<file path="src/rtl/seq_detector_param.sv">
// seq_detector_param: serial sequence detector with a runtime-loadable pattern.
//
// Compares the last PAT_W accepted bits of a serial stream against a pattern
// register.  Overlapping or non-overlapping matching is selected per bit, and
// matches are counted in a saturating counter.
//
// Optional feature: define SEQDET_MASK_EN to add the pat_mask input.  A mask
// bit of 1 makes the corresponding pattern bit a don't-care.
//
// Ports:
//   clock        system clock, all state updates on posedge
//   reset        synchronous active-high reset
//   I            serial data bit
//   in_valid     I is accepted only when high
//   pat_load     load pat_in (and pat_mask) as the new pattern, clears history
//   pat_in       new pattern, MSB is the first bit received
//   pat_mask     (SEQDET_MASK_EN only) don't-care mask loaded with pat_in
//   overlap_en   1 = overlapping matches, 0 = restart after each match
//   cnt_clr      clear match_count (wins over a same-cycle match)
//   F            one-cycle registered match pulse
//   match_count  saturating match count
//   armed        at least PAT_W bits have been accepted since the last restart
module seq_detector_param #(
    parameter int unsigned      PAT_W       = 5,
    parameter logic [PAT_W-1:0] DEFAULT_PAT = 5'b11001,
    parameter int unsigned      CNT_W       = 8
) (
    input  logic             clock,
    input  logic             reset,
    input  logic             I,
    input  logic             in_valid,
    input  logic             pat_load,
    input  logic [PAT_W-1:0] pat_in,
`ifdef SEQDET_MASK_EN
    input  logic [PAT_W-1:0] pat_mask,
`endif
    input  logic             overlap_en,
    input  logic             cnt_clr,
    output logic             F,
    output logic [CNT_W-1:0] match_count,
    output logic             armed
);

    localparam int unsigned FILL_W = $clog2(PAT_W + 1);
    localparam logic [FILL_W-1:0] FILL_LAST = FILL_W'(PAT_W - 1);

    typedef enum logic [1:0] {StEmpty, StFill, StArmed} state_e;

    state_e           state_q, state_d;
    // The oldest history bit is shifted out before it is ever compared, so
    // only the newest PAT_W-1 bits are stored.
    logic [PAT_W-2:0] history_q, history_d;
    logic [FILL_W-1:0] fill_q, fill_d;
    logic [PAT_W-1:0] pattern_q, pattern_d;
    logic [CNT_W-1:0] count_q, count_d;
    logic             f_q, f_d;
    logic [PAT_W-1:0] window;
    logic [PAT_W-1:0] care;
    logic             hit;

`ifdef SEQDET_MASK_EN
    logic [PAT_W-1:0] mask_q, mask_d;
    assign care = ~mask_q;
`else
    assign care = '1;
`endif

    assign window = {history_q, I};
    // A pattern load discards the same-cycle bit, so it can never complete a match.
    assign hit = in_valid && !pat_load && (fill_q >= FILL_LAST)
                 && (((window ^ pattern_q) & care) == '0);

    always_comb begin
        state_d   = state_q;
        history_d = history_q;
        fill_d    = fill_q;
        pattern_d = pattern_q;
        count_d   = count_q;
        f_d       = hit;
`ifdef SEQDET_MASK_EN
        mask_d    = mask_q;
`endif

        if (pat_load) begin
            pattern_d = pat_in;
`ifdef SEQDET_MASK_EN
            mask_d    = pat_mask;
`endif
            history_d = '0;
            fill_d    = '0;
            state_d   = StEmpty;
        end else if (in_valid) begin
            if (hit && !overlap_en) begin
                history_d = '0;
                fill_d    = '0;
                state_d   = StEmpty;
            end else begin
                history_d = window[PAT_W-2:0];
                unique case (state_q)
                    StEmpty: begin
                        fill_d  = fill_q + 1'b1;
                        state_d = StFill;
                    end
                    StFill: begin
                        fill_d  = fill_q + 1'b1;
                        state_d = (fill_q == FILL_LAST) ? StArmed : StFill;
                    end
                    StArmed: begin
                        fill_d  = fill_q;
                        state_d = StArmed;
                    end
                    default: begin
                        fill_d  = '0;
                        state_d = StEmpty;
                    end
                endcase
            end
        end

        if (cnt_clr) begin
            count_d = '0;
        end else if (hit && (count_q != '1)) begin
            count_d = count_q + 1'b1;
        end
    end

    always_ff @(posedge clock) begin
        if (reset) begin
            state_q   <= StEmpty;
            history_q <= '0;
            fill_q    <= '0;
            pattern_q <= DEFAULT_PAT;
            count_q   <= '0;
            f_q       <= 1'b0;
`ifdef SEQDET_MASK_EN
            mask_q    <= '0;
`endif
        end else begin
            state_q   <= state_d;
            history_q <= history_d;
            fill_q    <= fill_d;
            pattern_q <= pattern_d;
            count_q   <= count_d;
            f_q       <= f_d;
`ifdef SEQDET_MASK_EN
            mask_q    <= mask_d;
`endif
        end
    end

    assign F           = f_q;
    assign match_count = count_q;
    assign armed       = (state_q == StArmed);

endmodule

</file>
<file path="config.mk">
export PLATFORM = ihp-sg13g2
export DESIGN_NAME = seq_detector_param
export DESIGN_NICKNAME = d
export VERILOG_FILES = /design/src/rtl/seq_detector_param.sv
export SDC_FILE = /design/constraint.sdc
export NUM_CORES = 1
export LEC_CHECK = 0
export BUFFER_PORTS_ARGS = -buffer_cell sg13g2_buf_2
export CAP_MARGIN = 20
export CORE_MARGIN = 20
export CORE_UTILIZATION = 38
export DETAILED_ROUTE_END_ITERATION = 12
export MAX_ROUTING_LAYER = Metal4
export PLACE_DENSITY = 0.6
export SLEW_MARGIN = 25
export SYNTH_ARGS = -nofsm -noshare
export SYNTH_HDL_FRONTEND = slang
export SYNTH_SLANG_ARGS = --single-unit
</file>
<file path="constraint.sdc">
create_clock -name clock -period 2.6 [get_ports clock]
set_clock_uncertainty 0.15 [all_clocks]
set_input_delay 0.52 -clock clock [delete_from_list [all_inputs] [get_ports clock]]
set_output_delay 0.52 -clock clock [all_outputs]
set_load 0.05 [all_outputs]
</file>
==> results.cfg, run 1 <==
[placement]
place_hpwl_mm = 3.06
gp_congestion = 0.640
port_buffers = 21
dpl_cell_area_mm2 = 0.00256
placedCellCount = 178

[timing]
rsz0062_at_grt = false
relSlewSlack_pct = 89.4
hold_viol_final = 0
drv_slew = 0
setup_viol = 0
tightest_slew_ns = 0.265
period_share_pct = 61.9
final.min_clock_period_ns = 1.61
fin_setup_tns_ns = 0
drv_fanout = 0
fmax_mhz = 621

[cts]
clock_sinks = 23
cts_setup_buffers = 0
path_clk_slew_ns = 0.05
htree_num_levels = 2
cts_tree = done
clockRootBuffer = buf_4
clk_latency_ns = 0.20
cts.repair.resized = 0
cts_buffer_depth = 2
cts_made_buffers = 5
post_cts_hold_buffer_count = 0

[die]
ios = 22
rows = 19
die_x_um = 117
fp.dieH_um = 117
n_tap_cell = 0
start_util_pct = 40.9
core_mm2 = 0.00548
dieArea_mm2 = 0.0137

[critical_path]
end_kind = register
required_ns = 2.53
start_kind = primary input
critical_path.max_fanout = 8
arrival_ns = 1.54
crit_type = primary input to register

[global_routing]
grt_max_degree = 9
first_global_vias = 1073
grt_pass1_wl_mm = 6.15
grt_overflow_total = 0
antenna_found_initial = 0
grt_usage_pct = 5.74

[logic_synthesis]
synth_cell_type_count = 27
ys_warn_count = 1
syn_avg_cell_area_um2 = 17.0
seq_area_frac_synth_pct = 50.2
syn_area_mm2 = 0.00224
ys_seq_elements = 23
netlist_instances = 132

[finish]
drive_gt1_share_pct = 17.4
final_util_pct = 48.1
fill_cells = 341
syn_to_final_growth_pct = 17.5
final_area_mm2 = 0.00264
stdcell_count = 184
n_antenna_cell = 0
nets = 197
layout_common_cells = 23 x dfrbpq_1, 23 x tiehi, 21 x buf_2

[detailed_routing]
ant_nets = 0
drt_iter0_drc = 31
drc = 0
routedWlPerCell_um = 20.7
vias = 996
firstDrtPassIters = 4
routed_wl_mm = 3.80
viasPerCell = 5.41

[min_path]
hold_class = register to register

[pwr]
p_per_area_mw_per_mm2 = 254
irDropWorstVdd_mv = 1.89
total_power_w = 0.000670
leakage_nw = 184

[run]
maxCapViolCount = 0

[outcome]
status = finished clean
[sequential cells by signal, indices dropped and copies added (netlist names)]
signal and flops:
state_q 2, match_count 8, pattern_q 5, fill_q 3, history_q 4, F 1
[cell usage after synthesis, drive strengths merged]
master  count  area (um^2)
tiehi       1         7.26
and2        5         45.4
mux2        4         78.0
o21ai       7         63.5
inv         8         43.5
a22oi       2         21.7
or3         1         12.7
nand2b      4         36.3
and3        1         12.7
dfrbpq     23         1130
nand3       8         72.6
buf         4         85.3
xor2        9          131
nor3        4         36.3
nand4      10          109
nand3b      3         38.1
a21oi      11         99.8
or2         5         47.2
nand2      13         94.3
nor2        8         61.7
nor4        1         21.8
[critical path, cell delays in order]
cell      delay (ns)
buf_2           0.09
nand3b_1        0.12
nor4_2          0.15
buf_1           0.18
nand3b_1        0.28
nand4_1         0.12
a21oi_1         0.08
[layer usage]
metal / wire length (um) / share of wire [%] / vias to the layer above / track usage [%]
Metal4: 27 / 0.71 / 0 / 0
Metal1: - / - / 558 / -
Metal5: 0 / 0 / - / -
Metal2: 2090 / 55 / 434 / 10.2
Metal3: 1680 / 44 / 4 / 6.70
[per-stage QoR]
stage | hold slack, ns | worst slack (ns)
2_1_floorplan | 0.133 | 0.952
3_3_place_gp | 0.151 | 0.824
3_5_place_dp | 0.159 | 0.777
4_1_cts | 0.173 | 0.982
5_1_grt | 0.199 | 0.889
6_report | 0.166 | 0.991
[path summary, 6_finish.rpt]
check	slack (ns)	endpoint	depth (start not counted)	from
setup / recovery	0.99	state_q[0]	7	in_valid
hold / removal	0.17	history_q[3]	2	history_q[3]
setup reg to reg	1.15	state_q[0]	6	fill_q[2]
hold reg to reg	0.17	history_q[3]	2	history_q[3]
[logic make-up (layout without fill, tap and decap cells)]
logic type | count (synthesis) | after routing | synth area share (%)
simple gates | 63 | 63 | 26.2
flops | 23 | 23 | 50.2
mux | 4 | 4 | 3.48
compound gates | 20 | 20 | 8.24
buf+inv | 12 | 42 | 5.74
other cells | 1 | 23 | 0.323
xor+xnor | 9 | 9 | 5.82
[final cells by class]
| class | instances | area (um^2) | share of cell area [%] |
|---|---|---|---|
| Clock buffer | 5 | 72.6 | 2.75 |
| Inverter | 8 | 43.5 | 1.65 |
| Timing Repair Buffer | 28 | 241 | 9.15 |
| Tie cell | 23 | 167 | 6.33 |
| Clock inverter | 1 | 5.44 | 0.206 |
| Sequential cell | 23 | 1130 | 42.7 |
| Multi-Input combinational cell | 96 | 982 | 37.2 |
[where the power goes]
group          switching [W]  internal [W]
logic              0.0000188     0.0000157
clock network      0.0000794     0.0000721
registers         0.00000338      0.000480
Note: power is estimated with default switching activity, not from simulation.
==> run 2, diff against run 1 <==
- ABC_AREA: default -> 1
- clock period: 2.6 -> 1.5 ns (I/O delays scaled with it)
==> results.cfg, run 2 <==
[pwr]
clkPwrFrac_pct = 21.3
p_per_area_mw_per_mm2 = 422
total_power_w = 0.00118
leakage_nw = 201
internal_power_w = 0.000996
power_frac_seq_pct = 72.1
swShare_pct = 15.4
irDropWorstVdd_mv = 4.50
p_sw_w = 0.000181
comb_power_share_pct = 6.5

[finish]
final_common_cell = nand2_1
n_antenna_cell = 0
fill_cells = 369
nets = 226
final_util_pct = 47.5
drive_gt1_share_pct = 20.2
layout_common_cells = 29 x nand2_1, 23 x dfrbpq_1, 23 x tiehi
largest_register_ffs = 8
syn_to_final_growth_pct = 19.8
final_area_mm2 = 0.00279

[timing]
hold_viol_final = 0
relSlewSlack_pct = 93.8
drv_slew = 0
final.min_clock_period_ns = 1.39
layout_setup_ws_ns = 0.112
drv_fanout = 0
fin_setup_tns_ns = 0
tightest_slew_ns = 0.154
fmax_mhz = 720
setup_viol = 0
rsz0062_at_grt = false
period_share_pct = 92.5

[min_path]
worstHoldStart = pat_in[2]
hold_class = primary input to register

[global_routing]
use_metal3_pct = 6.27
gr-usage-metal2_pct = 10.2
antenna_found_initial = 0
grt_util_metal4_pct = 0
grt_usage_pct = 5.58
busiest_layer = Metal2
first_global_vias = 1086
grt_pass1_wl_mm = 6.23
grt_overflow_total = 0
grt_max_degree = 9

[cts]
path_clk_slew_ns = 0.04
clock_sinks = 23
post_cts_hold_buffer_count = 0
clk_latency_ns = 0.19
htree_num_levels = 2
cts_tree = done
clockRootBuffer = buf_4
cts_buffer_depth = 2
cts_made_buffers = 5

[logic_synthesis]
ys_warn_count = 1
syn_area_mm2 = 0.00233
synthSimpleGateAreaFrac_pct = 26.9
netlist_instances = 160
ys.flop_type = dfrbpq_1
synth_cell_type_count = 23
synth.area.mux_share_pct = 0
yosysTopAreaCell = dfrbpq_1
seq_area_frac_synth_pct = 48.4
ys_seq_elements = 23
synth.top_cells.by_count = 29 x nand2_1, 23 x dfrbpq_1, 19 x nor2_1
synth.area.top_cells = dfrbpq_1 48%, nand2_1 9.0%, a21oi_1 6.6%
synth-compound-area-share_pct = 13.7
yosysMostFrequentCell = nand2_1
synth_comb_area_leader = simple AND/OR/NAND/NOR gates
synth_top_area_share_pct = 48.4
syn_avg_cell_area_um2 = 14.6
synthXorXnorAreaFrac_pct = 6.23

[critical_path]
start_kind = register
startpoint = match_count[1]
crit_slowest_cell = dfrbpq_1
cp_top_family = simple AND/OR/NAND/NOR gates
worstSetupPathDepth = 10
critical_path.max_fanout = 4
required_ns = 1.41
crit_type = register to register
crit_top_cell = nand2_1
arrival_ns = 1.30
r2r_slack_ns = 0.11
crit_path_end = match_count[2]
r2r_cells = 10
end_kind = register
worstReg2RegEnd = match_count[2]
r2r_start = match_count[1]
crit_buf_inv = 0
crit_chain = nand2_2, nor2b_2, nand2_1, nor2b_1, nand2_2, nor2b_1, a21oi_2, nand2_1, nand2_1, nor2_1
critPathMaxStageDelay_ns = 0.24

[detailed_routing]
vias = 1065
drt_iter0_drc = 73
routedWlPerCell_um = 17.7
routed_wl_mm = 3.76
drc = 0
ant_nets = 0
firstDrtPassIters = 4
viasPerCell = 5.00

[placement]
gp_congestion = 0.582
place_ws_ns = 0.119
place_hpwl_mm = 3.07
dpl_cell_area_mm2 = 0.00271
port_buffers = 21

[die]
core_mm2 = 0.00588
die_x_um = 118
dieArea_mm2 = 0.0140
fp.dieH_um = 118
rows = 20
start_util_pct = 39.6
ios = 22
n_tap_cell = 0

[outcome]
status = finished clean

[run]
maxCapViolCount = 0
[run 2: cells by family after synthesis]
group / count (synthesis)
buffers and inverters: 18
DFF: 23
AOI/OAI and AO/OA: 33
other: 1
and+or+nand+nor: 75
xor gates and xnor gates: 10
[run 2: through the flow]
step	hold slack, ns	instances
finish	0.129	213
global route	0.124	213
CTS	0.122	213
detailed placement	0.152	207
global placement	0.132	207
floorplan	0.136	182
[run 2: cell type report]
type                    count  area [um^2]  share of cell area [%]
inverters                  16         88.9                    3.19
tie cells                  23          167                    5.98
repair buffers             27          234                    8.39
clock buffers               5         72.6                    2.60
clock inverters             1         5.44                   0.195
multi-input cells         118         1100                    39.3
flip-flops and latches     23         1130                    40.4
[run 2: how the worst min path moves through the flow]
stage                                 to  slack [ns]  cells past startpoint
final                       pattern_q[2]        0.13                      3
after CTS                   pattern_q[2]        0.12                      3
after floorplan             pattern_q[0]        0.14                      2
after global placement    match_count[2]        0.13                      2
after global routing        pattern_q[2]        0.12                      3
after detailed placement  match_count[2]        0.15                      2
[run 2: worst reg2reg max path, stage delays in order, from the launching register on]
cell and delay (ns):
dfrbpq_1 0.24, nand2_2 0.09, nor2b_2 0.09, nand2_1 0.09, nor2b_1 0.12, nand2_2 0.10, nor2b_1 0.12, a21oi_2 0.10
nand2_1 0.05, nand2_1 0.06, nor2_1 0.07
[run 2: what timing repair did]
item | 4_1_cts | 5_1_grt
hold endpoints to repair | 0 | 0
endpoints found under the setup margin | 0 | 4
setup buffers | 0 | 0
gates resized for setup | 0 | 1
[run 2: power groups by stage]
stage               Sequential [W]  Combinational, W  Clock (W)
CTS                       0.000849         0.0000766   0.000264
finish                    0.000850         0.0000769   0.000251
detailed placement        0.000860         0.0000760          0
floorplan                 0.000857         0.0000537          0
global placement          0.000860         0.0000748          0
global route              0.000850         0.0000891   0.000285
[run 2: routing by layer]
layer	routed length [um]	part of all wire [%]	up-vias
Metal4	106	2.8	0
Metal3	1690	45	16
Metal1	-	-	617
Metal5	0	0	-
Metal2	1970	52	432
==> run 3, diff against run 2 <==
- PLACE_DENSITY: 0.6 -> default
==> results.cfg, run 3 (same netlist as run 2, synthesis figures left out) <==
[finish]
syn_to_final_growth_pct = 19.6
multi_input_area_mm2 = 0.00109
final_common_cell = nand2_1
n_antenna_cell = 0
fill_cells = 376
drive_gt1_share_pct = 19.7
nets = 226
regArea_mm2 = 0.00113
largest_register_ffs = 8
layout_common_cells = 29 x nand2_1, 23 x dfrbpq_1, 23 x tiehi

[critical_path]
critPathMaxStageDelay_ns = 0.23
crit_slowest_cell = dfrbpq_1
worstReg2RegEnd = match_count[1]
start_kind = register
cp_top_family = simple AND/OR/NAND/NOR gates
crit_chain = nand2_2, nor2b_2, nand2_1, nor2b_1, nand2_2, nor2_1, nor2b_2, inv_2, nand2_1, a21oi_1
crit_buf_inv = 1
crit_type = register to register
r2r_cells = 10
r2r_start = match_count[0]
arrival_ns = 1.26
required_ns = 1.41
critical_path.max_fanout = 5
end_kind = register
r2r_slack_ns = 0.15

[detailed_routing]
vias = 1059
ant_nets = 0
firstDrtPassIters = 4
wl_metal2_mm = 1.94
drc = 0
viasPerCell = 4.97
metal4WireLength_um = 41
routedWlPerCell_um = 17.7
routed-wl-metal3_mm = 1.78
routed_wl_mm = 3.77
drt_iter0_drc = 35

[timing]
relSlewSlack_pct = 93.3
fmax_mhz = 742
hold_ws_ns = 0.124
fin_setup_tns_ns = 0
rsz0062_at_grt = false
final.min_clock_period_ns = 1.35
period_share_pct = 89.8
setup_viol = 0
drv_fanout = 0
tightest_slew_ns = 0.169
drv_slew = 0
hold_viol_final = 0

[min_path]
min_path_cells = 3
worstHoldStart = pat_in[2]
whs_endpoint = pattern_q[2]
hold_class = primary input to register

[cts]
cts_buffer_depth = 2
cts_tree = done
post_cts_hold_buffer_count = 0
clk_latency_ns = 0.19
cts_setup_buffers = 0
clock_sinks = 23
clockRootBuffer = buf_4
path_clk_slew_ns = 0.04
cts.repair.resized = 0
cts_made_buffers = 5
htree_num_levels = 2

[global_routing]
grt_usage_pct = 5.62
antenna_found_initial = 0
first_global_vias = 1109
grt_max_degree = 9
grt_overflow_total = 0
grt_pass1_wl_mm = 6.21

[pwr]
leakage_nw = 199
irDropWorstVdd_mv = 1.36
p_per_area_mw_per_mm2 = 426

[placement]
place_hpwl_mm = 3.00
gp_congestion = 0.596
port_buffers = 21

[run]
maxCapViolCount = 0

[die]
dieArea_mm2 = 0.0140
fp.dieH_um = 118
rows = 20
n_tap_cell = 0
ios = 22
die_x_um = 118
start_util_pct = 39.6
core_mm2 = 0.00588

[outcome]
status = finished clean
-- run 3: cell count changes in the layout (fill, tap and decap cells not counted) --
cell | previous run | this run
nor2_1 | 18 | 19
nor2_2 | 3 | 2
-- run 3: through the flow --
| stage | cells | power, W | util, % | setup WS [ns] | instance area (um^2) |
|---|---|---|---|---|---|
| 5_1_grt | 213 | 0.00123 | 47.4 | 0.0572 | 2790 |
| 6_report | 213 | 0.00119 | 47.4 | 0.153 | 2790 |
| 3_5_place_dp | 207 | 0.000937 | 46.1 | 0.109 | 2710 |
| 3_3_place_gp | 207 | 0.000936 | 46.1 | 0.123 | 2710 |
| 2_1_floorplan | 182 | 0.000911 | - | 0.132 | 2490 |
| 4_1_cts | 213 | 0.00120 | 47.4 | 0.156 | 2790 |
-- run 3: how the worst max path moves through the flow --
| stage | startpoint | end | cells past startpoint |
|---|---|---|---|
| after floorplan | match_count[0] | match_count[2] | 10 |
| after global placement | I | match_count[1] | 7 |
| after detailed placement | I | match_count[1] | 7 |
| after CTS | match_count[0] | match_count[1] | 10 |
| after global routing | match_count[0] | match_count[1] | 10 |
| final | match_count[0] | match_count[1] | 10 |
-- run 3: report_power, final --
| part | switching, W | internal [W] |
|---|---|---|
| Clock | 0.000134 | 0.000125 |
| Sequential | 0.00000961 | 0.000840 |
| Combinational | 0.0000466 | 0.0000312 |
-- run 3: area by class of cell --
cell class	count	area share, %
clock inverter	1	0.195
timing repair buffer	27	8.40
inverter	16	3.19
tie	23	5.99
sequential	23	40.4
multi-input combinational	118	39.2
clock buffer	5	2.60
-- run 3: layer usage --
layer | GRT usage, % | part of all wire (%)
Metal2 | 9.73 | 52
Metal3 | 6.76 | 47
Metal4 | 0 | 1.1
Metal5 | - | 0
-- run 3: worst register-to-register path, delay by kind of cell (launching register included) --
family | cells | stage delay [ns]
AND/OR/NAND/NOR | 8 | 0.71
flip-flops | 1 | 0.23
AO/OA/AOI/OAI | 1 | 0.07
buffers and inverters | 1 | 0.05
